<file path="src/rtl/rv_mc_control.sv">
// rv_mc_control -- multicycle RV32I control unit.
//
// Sequences one instruction at a time through FETCH / DECODE / execute /
// writeback states and drives the datapath selects and write enables.
// Memory accesses wait on mem_ready under a timeout. Illegal opcodes and
// timeouts park the FSM in TRAP until reset.
//
// Memory handshake: mem_req stays high for the whole access. The access
// completes in the first cycle where mem_req and mem_ready are both high.
// mem_we qualifies a request as a write, and mem_ctrl gives its size.
//
// Ports
//   clk, rst_n           clock, asynchronous active-low reset
//   op, funct3, funct7   instruction fields (only funct7[5] is used)
//   zero                 ALU zero flag for branch resolution
//   mem_ready            memory completes the current request
//   pc_we, ir_we, reg_we write enables (PC, IR, register file)
//   mem_req, mem_we      memory request and write qualifier
//   adr_src              0 = PC, 1 = ALUOut
//   mem_ctrl             access size (funct3 in data access, else word)
//   alu_src_a/b, alu_ctrl, res_src, imm_src   datapath selects
//   illegal, timeout     sticky trap causes
//   state_o              current state encoding (debug)

package rv_defs;
  localparam logic [3:0] ALU_ADD  = 4'd0;
  localparam logic [3:0] ALU_SUB  = 4'd1;
  localparam logic [3:0] ALU_AND  = 4'd2;
  localparam logic [3:0] ALU_OR   = 4'd3;
  localparam logic [3:0] ALU_XOR  = 4'd4;
  localparam logic [3:0] ALU_SLT  = 4'd5;
  localparam logic [3:0] ALU_SLTU = 4'd6;
  localparam logic [3:0] ALU_SLL  = 4'd7;
  localparam logic [3:0] ALU_SRL  = 4'd8;
  localparam logic [3:0] ALU_SRA  = 4'd9;

  localparam logic [6:0] OP_R      = 7'b0110011;
  localparam logic [6:0] OP_I      = 7'b0010011;
  localparam logic [6:0] OP_LOAD   = 7'b0000011;
  localparam logic [6:0] OP_STORE  = 7'b0100011;
  localparam logic [6:0] OP_BRANCH = 7'b1100011;
  localparam logic [6:0] OP_JAL    = 7'b1101111;

  typedef enum logic [3:0] {
    ST_FETCH    = 4'd0,
    ST_DECODE   = 4'd1,
    ST_MEMADR   = 4'd2,
    ST_MEMREAD  = 4'd3,
    ST_MEMWB    = 4'd4,
    ST_MEMWRITE = 4'd5,
    ST_EXECR    = 4'd6,
    ST_EXECI    = 4'd7,
    ST_ALUWB    = 4'd8,
    ST_BRANCH   = 4'd9,
    ST_JAL      = 4'd10,
    ST_TRAP     = 4'd11
  } mc_state_e;
endpackage

module rv_mc_control
  import rv_defs::*;
#(
  parameter int unsigned MEM_TIMEOUT = 255
) (
  input  logic       clk,
  input  logic       rst_n,
  input  logic [6:0] op,
  input  logic [2:0] funct3,
  input  logic [6:0] funct7,
  input  logic       zero,
  input  logic       mem_ready,
  output logic       pc_we,
  output logic       ir_we,
  output logic       reg_we,
  output logic       mem_req,
  output logic       mem_we,
  output logic       adr_src,
  output logic [2:0] mem_ctrl,
  output logic [1:0] alu_src_a,
  output logic [1:0] alu_src_b,
  output logic [3:0] alu_ctrl,
  output logic [1:0] res_src,
  output logic [2:0] imm_src,
  output logic       illegal,
  output logic       timeout,
  output logic [3:0] state_o
);

  localparam logic [7:0] TIMEOUT_CNT = 8'(MEM_TIMEOUT);

  mc_state_e  state, next_state;
  logic [7:0] wait_cnt;
  logic       illegal_q, timeout_q;

  // Combinational decode results, gated by rst_n before reaching the ports.
  logic       pc_we_c, ir_we_c, reg_we_c, mem_req_c, mem_we_c, adr_src_c;
  logic [2:0] mem_ctrl_c, imm_src_c;
  logic [1:0] alu_src_a_c, alu_src_b_c, res_src_c;
  logic [3:0] alu_ctrl_c;
  logic       set_illegal, set_timeout, in_wait;

  logic unused_funct7;
  assign unused_funct7 = ^{funct7[6], funct7[4:0]};

  // funct7[5] selects SUB only for register-register ops; the I-type
  // immediate overlaps funct7, so it must be ignored there.
  function automatic logic [3:0] alu_dec(input logic [2:0] f3,
                                         input logic       alt,
                                         input logic       is_reg);
    logic [3:0] r;
    case (f3)
      3'd0:    r = (is_reg && alt) ? ALU_SUB : ALU_ADD;
      3'd1:    r = ALU_SLL;
      3'd2:    r = ALU_SLT;
      3'd3:    r = ALU_SLTU;
      3'd4:    r = ALU_XOR;
      3'd5:    r = alt ? ALU_SRA : ALU_SRL;
      3'd6:    r = ALU_OR;
      default: r = ALU_AND;
    endcase
    return r;
  endfunction

  always_ff @(posedge clk or negedge rst_n) begin
    if (!rst_n) state <= ST_FETCH;
    else        state <= next_state;
  end

  // The timeout fires in the cycle where the counter already equals
  // MEM_TIMEOUT and mem_ready is still low, so a ready in that same
  // cycle is still accepted as a normal completion.
  always_comb begin
    next_state  = state;
    pc_we_c     = 1'b0;
    ir_we_c     = 1'b0;
    reg_we_c    = 1'b0;
    mem_req_c   = 1'b0;
    mem_we_c    = 1'b0;
    adr_src_c   = 1'b0;
    mem_ctrl_c  = 3'b010;
    alu_src_a_c = 2'd0;
    alu_src_b_c = 2'd0;
    alu_ctrl_c  = ALU_ADD;
    res_src_c   = 2'd0;
    imm_src_c   = 3'd0;
    set_illegal = 1'b0;
    set_timeout = 1'b0;
    in_wait     = 1'b0;

    case (state)
      ST_FETCH: begin
        mem_req_c = 1'b1;
        in_wait   = 1'b1;
        if (mem_ready) begin
          ir_we_c     = 1'b1;
          pc_we_c     = 1'b1;
          alu_src_b_c = 2'd2;
          res_src_c   = 2'd2;
          next_state  = ST_DECODE;
        end else if (wait_cnt == TIMEOUT_CNT) begin
          set_timeout = 1'b1;
          next_state  = ST_TRAP;
        end
      end
      ST_DECODE: begin
        alu_src_a_c = 2'd1;
        alu_src_b_c = 2'd1;
        imm_src_c   = 3'd2;
        case (op)
          OP_R:              next_state = ST_EXECR;
          OP_I:              next_state = ST_EXECI;
          OP_LOAD, OP_STORE: next_state = ST_MEMADR;
          OP_JAL:            next_state = ST_JAL;
          OP_BRANCH: begin
            if (funct3 == 3'd0 || funct3 == 3'd1) begin
              next_state = ST_BRANCH;
            end else begin
              set_illegal = 1'b1;
              next_state  = ST_TRAP;
            end
          end
          default: begin
            set_illegal = 1'b1;
            next_state  = ST_TRAP;
          end
        endcase
      end
      ST_MEMADR: begin
        alu_src_a_c = 2'd2;
        alu_src_b_c = 2'd1;
        imm_src_c   = (op == OP_STORE) ? 3'd1 : 3'd0;
        next_state  = (op == OP_STORE) ? ST_MEMWRITE : ST_MEMREAD;
      end
      ST_MEMREAD, ST_MEMWRITE: begin
        mem_req_c  = 1'b1;
        mem_we_c   = (state == ST_MEMWRITE);
        adr_src_c  = 1'b1;
        mem_ctrl_c = funct3;
        in_wait    = 1'b1;
        if (mem_ready) begin
          next_state = (state == ST_MEMWRITE) ? ST_FETCH : ST_MEMWB;
        end else if (wait_cnt == TIMEOUT_CNT) begin
          set_timeout = 1'b1;
          next_state  = ST_TRAP;
        end
      end
      ST_MEMWB: begin
        res_src_c  = 2'd1;
        reg_we_c   = 1'b1;
        next_state = ST_FETCH;
      end
      ST_EXECR, ST_EXECI: begin
        alu_src_a_c = 2'd2;
        alu_src_b_c = (state == ST_EXECI) ? 2'd1 : 2'd0;
        alu_ctrl_c  = alu_dec(funct3, funct7[5], state == ST_EXECR);
        next_state  = ST_ALUWB;
      end
      ST_ALUWB: begin
        reg_we_c   = 1'b1;
        next_state = ST_FETCH;
      end
      ST_BRANCH: begin
        alu_src_a_c = 2'd2;
        alu_ctrl_c  = ALU_SUB;
        pc_we_c     = (funct3 == 3'd0 && zero) || (funct3 == 3'd1 && !zero);
        next_state  = ST_FETCH;
      end
      ST_JAL: begin
        alu_src_a_c = 2'd1;
        alu_src_b_c = 2'd2;
        pc_we_c     = 1'b1;
        next_state  = ST_ALUWB;
      end
      ST_TRAP:  next_state = ST_TRAP;
      default: next_state = ST_TRAP;
    endcase
  end

  // Cleared on entry to any waiting state; counts cycles without ready.
  always_ff @(posedge clk or negedge rst_n) begin
    if (!rst_n) begin
      wait_cnt <= 8'd0;
    end else if (next_state != state &&
                 (next_state == ST_FETCH || next_state == ST_MEMREAD ||
                  next_state == ST_MEMWRITE)) begin
      wait_cnt <= 8'd0;
    end else if (in_wait && !mem_ready && wait_cnt != 8'hFF) begin
      wait_cnt <= wait_cnt + 8'd1;
    end
  end

  always_ff @(posedge clk or negedge rst_n) begin
    if (!rst_n) begin
      illegal_q <= 1'b0;
      timeout_q <= 1'b0;
    end else begin
      if (set_illegal) illegal_q <= 1'b1;
      if (set_timeout) timeout_q <= 1'b1;
    end
  end

  // Gating by rst_n makes every output drop in the same instant reset
  // asserts, so an aborted instruction never pulses a write enable.
  assign pc_we     = rst_n & pc_we_c;
  assign ir_we     = rst_n & ir_we_c;
  assign reg_we    = rst_n & reg_we_c;
  assign mem_req   = rst_n & mem_req_c;
  assign mem_we    = rst_n & mem_we_c;
  assign adr_src   = rst_n & adr_src_c;
  assign mem_ctrl  = rst_n ? mem_ctrl_c  : 3'd0;
  assign alu_src_a = rst_n ? alu_src_a_c : 2'd0;
  assign alu_src_b = rst_n ? alu_src_b_c : 2'd0;
  assign alu_ctrl  = rst_n ? alu_ctrl_c  : 4'd0;
  assign res_src   = rst_n ? res_src_c   : 2'd0;
  assign imm_src   = rst_n ? imm_src_c   : 3'd0;
  assign illegal   = illegal_q;
  assign timeout   = timeout_q;
  assign state_o   = rst_n ? state : 4'd0;

endmodule
</file>
<file path="config.mk">
export PLATFORM = asap7
export DESIGN_NAME = rv_mc_control
export DESIGN_NICKNAME = d
export VERILOG_FILES = /design/src/rtl/rv_mc_control.sv
export SDC_FILE = /design/constraint.sdc
export NUM_CORES = 1
export LEC_CHECK = 0
export ABC_AREA = 1
export BUFFER_PORTS_ARGS = -buffer_cell BUFx4_ASAP7_75t_R
export CELL_PAD_IN_SITES_DETAIL_PLACEMENT = 0
export CELL_PAD_IN_SITES_GLOBAL_PLACEMENT = 2
export CORE_MARGIN = 1
export CORE_UTILIZATION = 37
export CORNER = TC
export CTS_CLUSTER_SIZE = 40
export DETAILED_ROUTE_END_ITERATION = 10
export GPL_TIMING_DRIVEN = 0
export PLACE_DENSITY = 0.95
export SYNTH_ARGS = -nofsm -noshare
export SYNTH_HDL_FRONTEND = slang
export SYNTH_SLANG_ARGS = --single-unit
</file>
<file path="constraint.sdc">
# times in ps, capacitances in fF
create_clock -name clk -period 780 [get_ports clk]
set_input_delay 195 -clock clk [delete_from_list [all_inputs] [get_ports clk]]
set_output_delay 195 -clock clk [all_outputs]
set_load 2 [all_outputs]
</file>
<file path="asap7_excerpts/config.mk">
# Excerpt of asap7/config.mk
# The design's config.mk overrides what is set with ?=.
export DONT_USE_CELLS          = *x1p*_ASAP7* *xp*_ASAP7*
export DONT_USE_CELLS          += SDF* ICG*
export PLACE_DENSITY ?= 0.60
export MIN_ROUTING_LAYER       ?= M2
export MIN_CLK_ROUTING_LAYER   ?= M4
export MAX_ROUTING_LAYER       ?= M7
</file>
<file path="asap7_excerpts/tech.lef">
# Excerpt of asap7/lef/asap7_tech_1x_201209.lef
LAYER M2
  TYPE ROUTING ;
  DIRECTION HORIZONTAL ;
  WIDTH 0.018 ;
  PITCH 0.045 0.036 ;
END M2
LAYER M3
  TYPE ROUTING ;
  DIRECTION VERTICAL ;
  PITCH 0.036 ;
  WIDTH 0.018 ;
END M3
LAYER M4
  TYPE ROUTING ;
  DIRECTION HORIZONTAL ;
  PITCH 0.048 ;
  WIDTH 0.024 ;
END M4
LAYER M5
  TYPE ROUTING ;
  DIRECTION VERTICAL ;
  PITCH 0.048 ;
  WIDTH 0.024 ;
END M5
LAYER M6
  TYPE ROUTING ;
  DIRECTION HORIZONTAL ;
  PITCH 0.064 ;
  WIDTH 0.032 ;
END M6
LAYER M7
  TYPE ROUTING ;
  DIRECTION VERTICAL ;
  PITCH 0.064 ;
  WIDTH 0.032 ;
  TYPE ROUTING ;
  DIRECTION VERTICAL ;
END M7
# Excerpt of asap7/lef/asap7sc7p5t_28_R_1x_220121a.lef
SITE asap7sc7p5t
  CLASS CORE ;
  SIZE 0.054 BY 0.270 ;
END asap7sc7p5t
</file>
<file path="asap7_excerpts/setRC.tcl">
# Excerpt of asap7/setRC.tcl
# kohm/um and fF/um, for estimates until the routed wires are extracted.
set_layer_rc -layer M2 -resistance 4.62311E-02 -capacitance 1.84542E-01
set_layer_rc -layer M3 -resistance 3.63251E-02 -capacitance 1.53955E-01
set_layer_rc -layer M4 -resistance 2.03083E-02 -capacitance 1.89434E-01
set_layer_rc -layer M5 -resistance 1.93005E-02 -capacitance 1.71593E-01
set_layer_rc -layer M6 -resistance 1.18619E-02 -capacitance 1.76146E-01
set_layer_rc -layer M7 -resistance 1.25311E-02 -capacitance 1.47030E-01
set_wire_rc -signal -resistance 3.23151E-02 -capacitance 1.73323E-01
set_wire_rc -clock -resistance 5.13971E-02 -capacitance 1.44549E-01
</file>
<file path="asap7_excerpts/cells.lib">
/* Excerpt of the cell library that the flow read, with its values unchanged. Cells: for some kinds
   of gate, the type with the most instances after synthesis of the first run. Some cells of the
   worst setup path after synthesis of the first run are included. Some of that path's arcs have
   their delay table, with only the index points near the path's slews and loads. Of an arc's
   conditions, only those that set its delay on the path are kept. Further tables are examples, with
   their first few index points only. All files have the units and conditions of the first.
   Everything else is left out. */
/* asap7/lib/NLDM/asap7sc7p5t_AO_RVT_TT_nldm_211120.lib.gz */
library (asap7sc7p5t_AO_RVT_TT_nldm_211120) {
  delay_model : table_lookup;
  capacitive_load_unit (1,ff);
  leakage_power_unit : "1pW";
  time_unit : "1ps";
  voltage_unit : "1V";
  nom_temperature : 25;
  nom_voltage : 0.7;
  operating_conditions (PVT_0P7V_25C) {
    process : 1;
    temperature : 25;
    voltage : 0.7;
  }
  lu_table_template (delay_template_7x7_x1) {
    variable_1 : input_net_transition;
    variable_2 : total_output_net_capacitance;
  }
  cell (AO221x2_ASAP7_75t_R) {
    area : 0.16038;
    pin (Y) {
      direction : output;
      function : "(A1 * A2) + (B1 * B2) + (C)";
      timing () {
        related_pin : "C";
        timing_sense : positive_unate;
        timing_type : combinational;
        when : "(A1 * !A2 * B1 * !B2)";
        cell_fall (delay_template_7x7_x1) {
          index_1 ("5, 10, 20, 40");
          index_2 ("1.44, 2.88");
          values ( \
            "35.9169, 40.0922", \
            "37.1842, 41.3602", \
            "39.6526, 43.8206", \
            "44.5759, 48.7228" \
          );
        }
      }
    }
    pin (A1) {
      direction : input;
      capacitance : 0.47135;
    }
    pin (A2) {
      direction : input;
      capacitance : 0.437134;
    }
    pin (B1) {
      direction : input;
      capacitance : 0.517559;
    }
    pin (B2) {
      direction : input;
      capacitance : 0.484716;
    }
    pin (C) {
      direction : input;
      capacitance : 0.481283;
    }
  }
}
/* asap7/lib/NLDM/asap7sc7p5t_INVBUF_RVT_TT_nldm_220122.lib.gz */
library (asap7sc7p5t_INVBUF_RVT_TT_nldm_211120) {
  lu_table_template (delay_template_7x7_x1) {
    variable_1 : input_net_transition;
    variable_2 : total_output_net_capacitance;
  }
  cell (BUFx2_ASAP7_75t_R) {
    area : 0.0729;
    pin (Y) {
      direction : output;
      function : "A";
      timing () {
        related_pin : "A";
        timing_sense : positive_unate;
        timing_type : combinational;
        cell_fall (delay_template_7x7_x1) {
          index_1 ("5, 10");
          index_2 ("2.88, 5.76, 11.52");
          values ( \
            "21.5177, 26.7805, 36.4587", \
            "23.2247, 28.4881, 38.1668" \
          );
        }
      }
    }
    pin (A) {
      direction : input;
      capacitance : 0.534279;
    }
  }
  cell (INVx1_ASAP7_75t_R) {
    area : 0.04374;
    leakage_power () {
      value : 51.1588;
    }
    pin (Y) {
      direction : output;
      function : "!A";
      timing () {
        related_pin : "A";
        timing_sense : negative_unate;
        timing_type : combinational;
        cell_rise (delay_template_7x7_x1) {
          index_1 ("20, 40");
          index_2 ("5.76, 11.52");
          values ( \
            "32.4575, 55.0418", \
            "39.9619, 62.513" \
          );
        }
      }
    }
    pin (A) {
      direction : input;
      capacitance : 0.619928;
    }
  }
}
/* asap7/lib/NLDM/asap7sc7p5t_SIMPLE_RVT_TT_nldm_211120.lib.gz */
library (asap7sc7p5t_SIMPLE_RVT_TT_nldm_211120) {
  lu_table_template (delay_template_7x7_x1) {
    variable_1 : input_net_transition;
    variable_2 : total_output_net_capacitance;
  }
  power_lut_template (power_template_7x7_x1) {
    variable_1 : input_transition_time;
    variable_2 : total_output_net_capacitance;
  }
  cell (AND3x1_ASAP7_75t_R) {
    area : 0.08748;
    pin (Y) {
      direction : output;
      function : "(A * B * C)";
      timing () {
        related_pin : "B";
        timing_sense : positive_unate;
        timing_type : combinational;
        cell_fall (delay_template_7x7_x1) {
          index_1 ("10, 20, 40, 80");
          index_2 ("1.44, 2.88");
          values ( \
            "19.0343, 23.9222", \
            "22.4385, 27.3335", \
            "27.6454, 32.6509", \
            "34.7575, 39.8673" \
          );
        }
      }
    }
    pin (A) {
      direction : input;
      capacitance : 0.589755;
    }
    pin (B) {
      direction : input;
      capacitance : 0.553015;
    }
    pin (C) {
      direction : input;
      capacitance : 0.55229;
    }
  }
  cell (NAND2x1_ASAP7_75t_R) {
    area : 0.08748;
    leakage_power () {
      value : 91.2355;
    }
    pin (Y) {
      direction : output;
      function : "(!A) + (!B)";
      internal_power () {
        related_pin : "B";
        rise_power (power_template_7x7_x1) {
          index_1 ("5, 10");
          index_2 ("0.72, 1.44, 2.88");
          values ( \
            "0.193895, 0.201608, 0.207855", \
            "0.186267, 0.19231, 0.1993" \
          );
        }
      }
    }
    pin (A) {
      direction : input;
      capacitance : 0.990183;
    }
    pin (B) {
      direction : input;
      capacitance : 0.990331;
    }
  }
  cell (NOR2x1_ASAP7_75t_R) {
    area : 0.08748;
    leakage_power () {
      value : 82.0628;
    }
    pin (Y) {
      direction : output;
      function : "(!A * !B)";
      timing () {
        related_pin : "B";
        timing_sense : negative_unate;
        timing_type : combinational;
        cell_fall (delay_template_7x7_x1) {
          index_1 ("20, 40, 80");
          index_2 ("1.44, 2.88, 5.76");
          values ( \
            "14.8341, 19.867, 29.299", \
            "19.5744, 26.2043, 36.3938", \
            "25.9605, 35.1044, 48.7026" \
          );
        }
      }
      internal_power () {
        related_pin : "B";
        rise_power (power_template_7x7_x1) {
          index_1 ("5, 10");
          index_2 ("0.72, 1.44, 2.88");
          values ( \
            "0.228081, 0.232551, 0.235763", \
            "0.22085, 0.227728, 0.229636" \
          );
        }
      }
    }
    pin (A) {
      direction : input;
      capacitance : 1.00136;
    }
    pin (B) {
      direction : input;
      capacitance : 1.01718;
    }
  }
}
</file>
# After elaboration in Yosys (flattened, before gate mapping)
# Index checks and enable logic that the tools add are counted.
dict set report word_totals {
  ff_bits 14
  elab_cells 107
  output_inout_bits 28
  ramBits 0
  in_bits 21
  latchBits 0
  memories 0
  mem_bits_ro 0
}
dict set report op_classes {
  n_eq_ne 27
  mux 42
  multipliers 0
  n_lt_le_gt_ge 0
  div 0
  bitwise 6
  addsub 1
  shifts 0
  reduce_logical 27
}
# op count
set ops {}
lappend ops {{4-bit one-hot mux with 7 select lines} 1}
lappend ops {{4-bit one-hot mux with 6 select lines} 1}
lappend ops {{4-bit by 3-bit equality test with 1-bit output (second input constant)} 5}
lappend ops {{4-bit 2-to-1 mux} 5}
lappend ops {{4-bit one-hot mux with 5 select lines} 1}
lappend ops {{8-bit 2-to-1 mux} 2}
lappend ops {{1-bit 2-to-1 mux} 15}
lappend ops {{3-bit 2-to-1 mux} 5}
lappend ops {{7-bit by 6-bit equality test with 1-bit output (second input constant)} 2}
lappend ops {{7-bit equality test (second input constant)} 2}
lappend ops {{4-bit by 2-bit equality test with 1-bit output (second input constant)} 3}
lappend ops {{4-bit equality test (second input constant)} 3}
lappend ops {{2-bit one-hot mux with 2 select lines} 3}
lappend ops {{2-bit OR reduction} 6}
lappend ops {{2-bit 2-to-1 mux} 5}
lappend ops {{3-bit equality test (second input constant)} 3}
lappend ops {{3-bit OR reduction} 3}
lappend ops {{8-bit by 1-bit adder with 8-bit output (second input constant)} 1}
lappend ops {{8-bit equality test (second input constant)} 1}
lappend ops {{4-bit zero test} 2}
lappend ops {{8-bit inequality test (second input constant)} 1}
lappend ops {{2-bit one-hot mux with 4 select lines} 1}
lappend ops {{4-bit one-hot mux with 2 select lines} 1}
lappend ops {{7-bit by 2-bit equality test with 1-bit output (second input constant)} 1}
lappend ops {{15 further kinds} 30}

# Longest topological paths before layout
# Gate-level depths: netlist of the first run.
dict set report depth {
  depth_word 10
  ltp_mapped 15
}

# Worst setup path after synthesis of the first run
# Ideal clock, no wire load.
dict set report synth_timing {
  path_type {input-to-output}
  start {in rst_n}
  end {out alu_src_a[1]}
  path_buffers 1
  arrival_time_ps 359.2
  stages 5
  setup_slack_ps 225.8
  t_required_ps 585.0
  cell_sequence {BUFx2 > INVx1 > NOR2x1 > AND3x1 > AO221x2}
}
dict set report synth_between {
  elab_chain_len 1
}
# element line
set synth_rtl {}
lappend synth_rtl {{start: declaration} 66} ;# input logic rst_n,
lappend synth_rtl {{2-bit 2-to-1 mux} 271} ;# assign alu_src_a = rst_n ? alu_src_a_c : 2'd0;
lappend synth_rtl {{end: declaration} 79} ;# output logic [1:0] alu_src_a,
# Every way passes these cells.

# Final worst setup path of the first run
# Same ends and word-level chain as after synthesis.

# Use of the excerpt's cells after synthesis of the first run
# cell count area_um2
set synth_cell_usage {}
lappend synth_cell_usage {NOR2x1 31 2.712}
lappend synth_cell_usage {INVx1 22 0.962}
lappend synth_cell_usage {NAND2x1 21 1.837}
lappend synth_cell_usage {AND3x1 9 0.787}
lappend synth_cell_usage {BUFx2 3 0.219}
lappend synth_cell_usage {AO221x2 1 0.160}
lappend synth_cell_usage {{other types (31)} 141 21.112}
lappend synth_cell_usage {total 228 27.789}

# Slew, load and delay along the worst setup path after synthesis of the first run
# Ideal clock, no wire load.
dict set report synth_path_start {
  path_type {input-to-output}
  input_arrival_ps 195.0
}
# cell arc edge_in_out input_transition_ps fanout load_fF cell_delay_ps
set synth_arcs {}
lappend synth_arcs {BUFx2 {A to Y} {fall to fall} 0.0 10 5.48 24.6}
lappend synth_arcs {INVx1 {A to Y} {fall to rise} 22.7 8 7.92 42.0}
lappend synth_arcs {NOR2x1 {B to Y} {rise to fall} 71.9 2 2.54 31.3}
lappend synth_arcs {AND3x1 {B to Y} {fall to fall} 33.8 3 1.60 26.6}
lappend synth_arcs {AO221x2 {C to Y} {fall to fall} 14.4 1 2.00 39.9}
dict set report synth_capture {
  arrival_time_ps 359.2
  t_required_ps 585.0
  setup_slack_ps 225.8
}

==> impl_metrics.py, run 1 <==
metrics = {
    "timing": {
        "period_share_pct": 80.32,
        "hold_viol": 0,
        "drv_slew": 0,
        "fmax_mhz": 1596,
        "setup_viol": 0,
        "slew_headroom_pct": 73.82,
        "tns_ps": 0,
        "clock_skew_ps": 3.299,
        "post-route-min-period_ps": 626.5,
        "rsz0062_at_grt": "false",
        "tightest_slew_ps": 83.78,
    },
    "synth": {
        "yosys_warnings": 1,
        "ys_ff_latch": 14,
        "synth_seq_area_share_pct": 19.10,
        "syn_area_um2": 27.79,
        "ys_top_cells_by_area": "DFFASRHQNx1 (19%), NOR2x1 (9.8%), NAND2x2 (7.3%)",
        "synth.top_cell.area_share_pct": 19.10,
        "yosysTopAreaCell": "DFFASRHQNx1",
        "synth_most_common_cell": "NOR2x1",
        "ys.flop_type": "DFFASRHQNx1",
        "avgSynthCellArea_um2": 0.1219,
        "synth_cell_types": 37,
        "synth_common_cells": "NOR2x1 (31), INVx1 (22), NAND2x1 (21)",
        "synthCells": 228,
        "synthArstFlopShare_pct": 100.0,
    },
    "floorplan": {
        "die_w_um": 10.67,
        "pin_count": 49,
        "core_area_um2": 72.32,
        "core.rowCount": 31,
        "die_area_um2": 113.8,
        "initial_core_util_pct": 38.43,
        "die_h_um": 10.67,
    },
    "run_status": {
        "status": "completed",
    },
    "placed_design": {
        "hpwl_um": 430.8,
        "place_area_um2": 34.35,
        "io_buffers": 41,
        "gp_congestion": 0.5245,
    },
    "worst_setup_path": {
        "worst_path_max_delay_cell": "INVx1",
        "path_buf_inv": 4,
        "cpMostUsedCell": "BUFx4",
        "r2r_start": "wait_cnt[0]",
        "crit_path_start_kind": "input pin",
        "path_delay_family": "buffers and inverters",
        "cp-end-kind": "output port",
        "worst-setup-path-type": "in -> out",
        "cp_max_fo": 15,
        "cp_data_required_time_ps": 585,
        "crit_start": "rst_n",
        "slowest_delay_ps": 47,
        "path_cells": "BUFx4 -> BUFx2 -> INVx1 -> NOR2x1 -> AND3x1 -> AO221x2 -> BUFx4",
        "crit_arrival_ps": 431,
    },
    "cts": {
        "cts_sinks": 14,
        "cts_tree": "done",
        "ctsResizeCount": 0,
        "clk_latency_ps": 43,
        "h-tree-depth": 1,
        "cts_root_buf": "BUFx2",
        "ctsHoldBuffers": 0,
        "clk_pin_slew_ps": 26,
        "clock_path_buffers": 2,
        "cts_buffers": 3,
        "post-cts-setup-buffer-count": 0,
    },
    "power": {
        "leakage_nw": 30.39,
        "peakVddDrop_mv": 1.683,
        "power.density_nw_per_um2": 7492,
    },
    "route": {
        "via_count": 1990,
        "wl_m3_um": 243,
        "totalWireLength_um": 493,
        "wl_m2_um": 200,
        "wl_per_cell_um": 1.417,
        "drt_first_pass_iters": 3,
        "drc_errors": 0,
        "ant_nets": 0,
        "dr_wl_m4_um": 36,
        "vias_per_cell": 5.718,
        "drt-initial-drc-count": 10,
    },
    "layout": {
        "final_cell_area_um2": 34.74,
        "drive_gt1_share_pct": 41.96,
        "synthToLayoutAreaGrowth_pct": 25.03,
        "nFillCells": 408,
        "nets": 308,
        "multi_input_area_um2": 18.94,
        "diodes": 0,
        "regArea_um2": 5.307,
    },
    "run": {
        "maxCapViolCount": 0,
    },
    "global_routing": {
        "grt_max_degree": 16,
        "grt_pass1_vias": 1873,
        "grt.total_usage_pct": 5.563,
        "overflow": 0,
        "grt_first_pass_wirelength_um": 824,
    },
    "hold_path": {
        "min-delay-start": "illegal",
        "min_path_type": "reg -> reg",
    },
}
## state kept, by name (all words and copies together), names as in the netlist
register,flops
timeout,1
state,4
wait_cnt,8
illegal,1
## worst reg2reg max path, stage delays in order (launching register included)
cell and delay, ps:
DFFASRHQNx1 78, NOR2x2 29, NAND3x2 28, NOR2x1 31, NOR2x1 26, NOR2x2 21, NOR2x2 18, INVx4 10
NAND2x2 12, AOI21x1 16, BUFx6f 28, OR2x2 29, NAND2x2 12
## stage by stage
stage | utilization (%) | power, mW | std cells | hold slack, ps | setup slack [ps]
final | 48.04 | 0.2603 | 348 | 54.24 | 153.5
after CTS | 48.04 | 0.2632 | 348 | 54.66 | 151.9
after global routing | 48.04 | 0.2736 | 348 | 56.82 | 142.0
after global placement | 47.50 | 0.2472 | 344 | 55.79 | 152.9
after floorplan | - | 0.2170 | 241 | 53.67 | 225.8
after detailed placement | 47.50 | 0.2479 | 344 | 55.54 | 152.2
## metal layers
metal	vias to the layer above	GRT usage (%)	part of all wire, %
M1	816	-	-
M2	1069	12.83	41
M3	82	11.30	49
M4	23	1.731	7.3
M5	0	1.088	2.6
M6	0	0	0
M7	-	0	0
## final timing paths
path / to / slack (ps) / depth (start not counted)
max reg2reg: wait_cnt[4] / 427 / 12
min reg2reg: illegal / 54 / 1
min in group asynchronous: wait_cnt[2] / 150 / 1
max: alu_src_a[1] / 154 / 7
max in group asynchronous: wait_cnt[5] / 613 / 1
min: illegal / 54 / 1
## layout make-up
| class | count | area share, % |
|---|---|---|
| timing repair buffer | 41 | 12.04 |
| clock buffer | 4 | 1.133 |
| tie | 15 | 1.888 |
| inverter | 37 | 6.211 |
| sequential | 14 | 15.27 |
| buffer | 8 | 3.735 |
| tap | 62 | 5.204 |
| multi-input combinational | 167 | 54.51 |
## logic make-up (layout without fill, tap and decap cells)
kind of cell | count (synthesis) | in the layout | share of synthesized area [%]
AO/OA/AOI/OAI | 45 | 45 | 17.79
XOR/XNOR | 6 | 6 | 3.463
adder cells (fa/ha/maj) | 1 | 1 | 0.5247
buffers and inverters | 45 | 90 | 12.43
flip-flops | 14 | 14 | 19.10
other | 2 | 15 | 0.3148
AND/OR/NAND/NOR | 115 | 115 | 46.38
## report_power, final
| group | internal [mW] | total, mW | leakage, nW | switching, mW |
|---|---|---|---|---|
| clock | 0.00822 | 0.0151 | 0.443 | 0.00688 |
| sequential | 0.0240 | 0.0285 | 2.26 | 0.00446 |
| combinational | 0.0820 | 0.217 | 27.7 | 0.135 |
## layout by cell type, fill, tap and decap left out, types with 8 or more instances in the layout
cell         netlist  routed
AOI21x1           16      16
INVx1             22      22
AO21x1             9       9
AND3x1             9       9
INVx2              8       8
NOR2x1            31      31
NOR2x2            10      10
OAI21x1           11      11
BUFx4              0      41
DFFASRHQNx1       14      14
NAND2x2           14      14
TIEHIx1            1      14
NAND2x1           21      21
NAND3x1           11      11
Power figures use the tool's default switching activity.
==> inputs of run 2 (changes only) <==
--- a/config.mk
+++ b/config.mk
@@ -10,12 +10,12 @@
 export CELL_PAD_IN_SITES_DETAIL_PLACEMENT = 0
 export CELL_PAD_IN_SITES_GLOBAL_PLACEMENT = 2
 export CORE_MARGIN = 1
-export CORE_UTILIZATION = 37
+export CORE_UTILIZATION = 31
 export CORNER = TC
 export CTS_CLUSTER_SIZE = 40
 export DETAILED_ROUTE_END_ITERATION = 10
 export GPL_TIMING_DRIVEN = 0
-export PLACE_DENSITY = 0.95
+export PLACE_DENSITY = 0.86
 export SYNTH_ARGS = -nofsm -noshare
 export SYNTH_HDL_FRONTEND = slang
 export SYNTH_SLANG_ARGS = --single-unit
==> constraint.sdc (replaced) <==
# times in ps, capacitances in fF
create_clock -name clk -period 520 [get_ports clk]
set_input_delay 130 -clock clk [delete_from_list [all_inputs] [get_ports clk]]
set_output_delay 130 -clock clk [all_outputs]
set_load 2 [all_outputs]
==> run 2 against run 1 <==
Net effect: first-iteration DRC count grew to 2.6 times the previous value; sequential cell count stayed put; via count fell by 1.2%; worst hold slack better by 0.70 ps; die area increased by 16%; clock-buffer cell count unchanged; clock skew is 0.92 ps higher; power rose by 51%; register-to-register slack lost 260 ps; critical endpoint unchanged; setup slack got worse by 130 ps.
==> impl_metrics.py, run 2 (synthesized netlist as in run 1, its figures left out) <==
metrics = {
    "layout": {
        "mostFrequentLayoutCell": "BUFx4",
        "layout_common_cells": "BUFx4 (41), NOR2x1 (31), INVx1 (22), NAND2x1 (21), AOI21x1 (16)",
        "nets": 308,
        "reg_top3": "wait_cnt: 8 flops, state: 4 flops",
        "largest_reg_flops": 8,
        "top_register": "wait_cnt",
        "diodes": 0,
        "synthToLayoutAreaGrowth_pct": 25.66,
        "drive_gt1_share_pct": 41.96,
    },
    "route": {
        "via_count": 1966,
        "vias_per_cell": 5.554,
        "wl_per_cell_um": 1.421,
        "drt-initial-drc-count": 26,
        "drc_errors": 0,
        "totalWireLength_um": 503,
        "drt_first_pass_iters": 2,
        "ant_nets": 0,
    },
    "worst_setup_path": {
        "cp_max_fo": 15,
        "worst-setup-path-type": "in -> out",
        "path_cells": "BUFx4 -> BUFx2 -> INVx1 -> NOR2x1 -> AND3x1 -> AO221x2 -> BUFx4",
        "rrSetupSlack_ps": 163,
        "worst_path_max_delay_cell": "INVx1",
        "crit_path_start_kind": "input pin",
        "crit_start": "rst_n",
        "slowest_delay_ps": 48,
        "worst_r2r_endpoint": "wait_cnt[5]",
        "ff2ff_path_depth": 12,
        "cpMostUsedCell": "BUFx4",
        "crit_arrival_ps": 371,
        "cp_data_required_time_ps": 390,
        "endpoint": "alu_src_a[1]",
        "r2r_start": "wait_cnt[0]",
        "cp-end-kind": "output port",
    },
    "timing": {
        "drv_slew": 0,
        "tightest_slew_ps": 86.70,
        "post-route-min-period_ps": 500.8,
        "clock_skew_ps": 4.217,
        "tns_ps": 0,
        "setup_viol": 0,
        "worst_slack_ps": 19.22,
        "rsz0062_at_grt": "false",
        "period_share_pct": 96.30,
        "fmax_mhz": 1997,
        "hold_viol": 0,
        "slew_headroom_pct": 72.91,
    },
    "cts": {
        "cts_sinks": 14,
        "cts_buffers": 3,
        "h-tree-depth": 1,
        "post-cts-setup-buffer-count": 0,
        "clk_pin_slew_ps": 24,
        "cts_tree": "done",
        "clock_path_buffers": 2,
        "ctsResizeCount": 0,
        "ctsHoldBuffers": 0,
        "cts_root_buf": "BUFx2",
        "clk_latency_ps": 43,
    },
    "global_routing": {
        "grt_first_pass_wirelength_um": 870,
        "grt.total_usage_pct": 4.870,
        "grt_pass1_vias": 1894,
        "grt_max_degree": 16,
        "overflow": 0,
    },
    "floorplan": {
        "core.rowCount": 34,
        "die_h_um": 11.47,
        "die_w_um": 11.47,
        "core_area_um2": 86.26,
        "pin_count": 49,
        "die_area_um2": 131.5,
        "initial_core_util_pct": 32.22,
    },
    "placed_design": {
        "place_ws_ps": 19.10,
        "io_buffers": 41,
        "gp_congestion": 0.5143,
        "hpwl_um": 440.2,
    },
    "power": {
        "power.density_nw_per_um2": 11240,
        "leakage_nw": 30.39,
        "peakVddDrop_mv": 3.081,
    },
    "run_status": {
        "status": "completed",
    },
    "run": {
        "maxCapViolCount": 0,
    },
    "hold_path": {
        "min_path_type": "reg -> reg",
    },
}
-- run 2: cell counts in the layout (fill, tap and decap cells not counted) --
Identical to the previous run, type by type.
-- run 2: power breakdown --
group          leakage [nW]  internal, mW  switching, mW
Sequential             2.26        0.0361        0.00662
Combinational          27.7         0.123          0.204
Clock                 0.443        0.0123         0.0102
Total                  30.4         0.171          0.221
-- run 2: stage by stage --
step	power (mW)	cell area, um2	std cells	hold WS [ps]	utilization [%]
final	0.3924	34.92	354	54.94	40.48
after global routing	0.4109	34.92	354	58.01	40.48
after CTS	0.3964	34.92	354	55.50	40.48
after detailed placement	0.3737	34.53	350	56.14	40.03
after global placement	0.3726	34.53	350	56.24	40.03
after floorplan	0.3255	28.36	241	53.67	-
-- run 2: metal layers --
layer	GRT usage [%]	wire [um]	part of all wire (%)
M5	0.9328	13	2.6
M4	1.323	26	5.2
M6	0	0	0
M3	9.389	236	47
M2	11.99	227	45
M7	0	0	0
-- run 2: worst max-delay path, delay by kind of cell --
| kind | cells | cell delay [ps] |
|---|---|---|
| compound gates | 1 | 36 |
| simple gates | 2 | 50 |
| buf+inv | 4 | 148 |
-- run 2: how the worst min path moves through the flow --
| stage | start | to | slack (ps) | cells past startpoint |
|---|---|---|---|---|
| 6_report | timeout | timeout | 55 | 1 |
| 4_1_cts | timeout | timeout | 56 | 1 |
| 5_1_grt | illegal | illegal | 58 | 1 |
| 2_1_floorplan | illegal | illegal | 54 | 1 |
| 3_3_place_gp | illegal | illegal | 56 | 1 |
| 3_5_place_dp | timeout | timeout | 56 | 1 |
-- run 2: final cells by class --
| class | count | area, um2 |
|---|---|---|
| fillers | 453 | 51.34 |
| flip-flops and latches | 14 | 5.307 |
| multi-input cells | 167 | 18.94 |
| well taps | 68 | 1.983 |
| inverters | 37 | 2.158 |
| plain buffers | 8 | 1.298 |
| repair buffers | 41 | 4.184 |
| clock buffers | 4 | 0.3937 |
| tie cells | 15 | 0.6561 |
==> inputs of run 3 (changes only) <==
--- a/config.mk
+++ b/config.mk
@@ -9,13 +9,14 @@
 export BUFFER_PORTS_ARGS = -buffer_cell BUFx4_ASAP7_75t_R
 export CELL_PAD_IN_SITES_DETAIL_PLACEMENT = 0
 export CELL_PAD_IN_SITES_GLOBAL_PLACEMENT = 2
-export CORE_MARGIN = 1
+export CORE_MARGIN = 0.5
 export CORE_UTILIZATION = 31
 export CORNER = TC
 export CTS_CLUSTER_SIZE = 40
 export DETAILED_ROUTE_END_ITERATION = 10
 export GPL_TIMING_DRIVEN = 0
 export PLACE_DENSITY = 0.86
+export SKIP_LAST_GASP = 1
 export SYNTH_ARGS = -nofsm -noshare
 export SYNTH_HDL_FRONTEND = slang
 export SYNTH_SLANG_ARGS = --single-unit
==> constraint.sdc (replaced) <==
# times in ps, capacitances in fF
create_clock -name clk -period 520 [get_ports clk]
set_input_delay 78 -clock clk [delete_from_list [all_inputs] [get_ports clk]]
set_output_delay 78 -clock clk [all_outputs]
set_load 2 [all_outputs]
==> run 3 against run 2 <==
Net effect: via count is essentially flat; highest routed layer unchanged; sequential share of layout area unchanged; worst hold slack got worse by 22 ps; critical path type unchanged; clock-buffer cell count stayed put; cell count unchanged; die area shrank 17%; sequential cell count unchanged; routed wire length decreased by 4.2%.
==> impl_metrics.py, run 3 (synthesized netlist as in run 1, its figures left out) <==
metrics = {
    "route": {
        "via_count": 1965,
        "drc_errors": 0,
        "dr_wl_m4_um": 30,
        "drt-initial-drc-count": 21,
        "wl_m2_um": 210,
        "wl_per_cell_um": 1.362,
        "totalWireLength_um": 482,
        "drt_first_pass_iters": 2,
        "ant_nets": 0,
        "vias_per_cell": 5.551,
        "wl_m3_um": 231,
    },
    "power": {
        "p_sw_share_pct": 56.24,
        "leakage_nw": 30.39,
        "p_seq_share_pct": 10.9,
        "internal_power_mw": 0.1714,
        "finalPower_mw": 0.3917,
        "power_frac_comb_pct": 83.3,
        "power.density_nw_per_um2": 11220,
        "clkPwrFrac_pct": 5.8,
        "switching_power_mw": 0.2203,
        "peakVddDrop_mv": 3.019,
    },
    "layout": {
        "diodes": 0,
        "drive_gt1_share_pct": 41.96,
        "reg_top3": "wait_cnt: 8 flops, state: 4 flops",
        "layout_common_cells": "BUFx4 (41), NOR2x1 (31), INVx1 (22), NAND2x1 (21), AOI21x1 (16)",
        "nets": 308,
        "final_cell_area_um2": 34.92,
        "synthToLayoutAreaGrowth_pct": 25.66,
        "top_register": "wait_cnt",
        "mostFrequentLayoutCell": "BUFx4",
        "largest_reg_flops": 8,
    },
    "worst_setup_path": {
        "cp-end-kind": "output port",
        "path_delay_family": "buffers and inverters",
        "worst_r2r_endpoint": "wait_cnt[5]",
        "slowest_delay_ps": 49,
        "ff2ff_path_depth": 12,
        "r2r_start": "wait_cnt[0]",
        "path_cells": "BUFx4 -> BUFx2 -> INVx1 -> NOR2x1 -> AND3x1 -> AO221x2 -> BUFx4",
        "worst-setup-path-type": "in -> out",
        "path_buf_inv": 4,
        "worst_path_max_delay_cell": "INVx1",
        "cp_max_fo": 15,
        "crit_path_start_kind": "input pin",
        "endpoint": "alu_src_a[1]",
        "cpMostUsedCell": "BUFx4",
        "crit_arrival_ps": 321,
        "cp_data_required_time_ps": 442,
        "rrSetupSlack_ps": 167,
        "path_depth": 7,
        "crit_start": "rst_n",
    },
    "cts": {
        "post-cts-setup-buffer-count": 0,
        "ctsResizeCount": 0,
        "clk_latency_ps": 43,
        "clock_path_buffers": 2,
        "clk_pin_slew_ps": 27,
        "cts_root_buf": "BUFx2",
        "ctsHoldBuffers": 0,
        "cts_tree": "done",
        "h-tree-depth": 1,
        "cts_sinks": 14,
        "cts_buffers": 3,
    },
    "timing": {
        "fmax_mhz": 2504,
        "period_share_pct": 76.81,
        "fin_hold_ws_ps": 32.46,
        "setup_viol": 0,
        "clock_skew_ps": 4.086,
        "drv_slew": 0,
        "tns_ps": 0,
        "slew_headroom_pct": 72.68,
        "rsz0062_at_grt": "false",
        "hold_viol": 0,
        "tightest_slew_ps": 87.43,
        "post-route-min-period_ps": 399.4,
    },
    "run": {
        "maxCapViolCount": 0,
    },
    "hold_path": {
        "min_path_type": "in -> async",
    },
    "floorplan": {
        "die_w_um": 10.47,
        "core_area_um2": 86.26,
        "initial_core_util_pct": 32.22,
        "pin_count": 49,
        "core.rowCount": 34,
        "die_area_um2": 109.6,
        "die_h_um": 10.47,
    },
    "run_status": {
        "status": "completed",
    },
    "global_routing": {
        "overflow": 0,
        "grt_pass1_vias": 1913,
        "grt_max_degree": 16,
        "grt.total_usage_pct": 5.746,
        "grt_first_pass_wirelength_um": 843,
    },
    "placed_design": {
        "place_area_um2": 34.53,
        "gp_congestion": 0.5080,
        "io_buffers": 41,
        "hpwl_um": 418.4,
    },
}
==> run 3: worst min-delay path by stage <==
stage          slack [ps]  depth (start not counted)    start          end
2_1_floorplan          54                          1  illegal      illegal
3_3_place_gp           57                          1  timeout      timeout
3_5_place_dp           56                          1  illegal      illegal
4_1_cts                32                          1    rst_n  wait_cnt[1]
5_1_grt                31                          1    rst_n  wait_cnt[1]
6_report               32                          1    rst_n  wait_cnt[1]
==> run 3: final cells by class <==
type / instances / area (um2)
fill: 471 / 51.34
multi-input combinational: 167 / 18.94
sequential: 14 / 5.307
timing repair buffer: 41 / 4.184
inverter: 37 / 2.158
tap: 68 / 1.983
buffer: 8 / 1.298
tie: 15 / 0.6561
clock buffer: 4 / 0.3937
==> run 3: metal layers <==
| metal | global-route usage [%] | share of wire [%] | up-vias |
|---|---|---|---|
| M1 | - | - | 816 |
| M2 | 14.05 | 44 | 1037 |
| M3 | 11.25 | 48 | 92 |
| M4 | 1.693 | 6.2 | 20 |
| M5 | 0.9157 | 1.9 | 0 |
| M6 | 0 | 0 | 0 |
| M7 | 0 | 0 | - |
==> run 3: metrics by stage <==
stage | utilization (%) | setup WS (ps) | std cells
3_5_place_dp | 40.03 | 123.2 | 350
6_report | 40.48 | 120.6 | 354
2_1_floorplan | - | 189.3 | 241
4_1_cts | 40.48 | 123.0 | 354
5_1_grt | 40.48 | 110.4 | 354
3_3_place_gp | 40.03 | 123.8 | 350
==> run 3: power by group through the flow <==
stage | Combinational, mW | Clock, mW | Sequential [mW]
after CTS | 0.331 | 0.0232 | 0.0426
final | 0.326 | 0.0227 | 0.0425
after detailed placement | 0.330 | 0 | 0.0435
after global placement | 0.329 | 0 | 0.0434
after floorplan | 0.282 | 0 | 0.0432
after global routing | 0.343 | 0.0241 | 0.0429
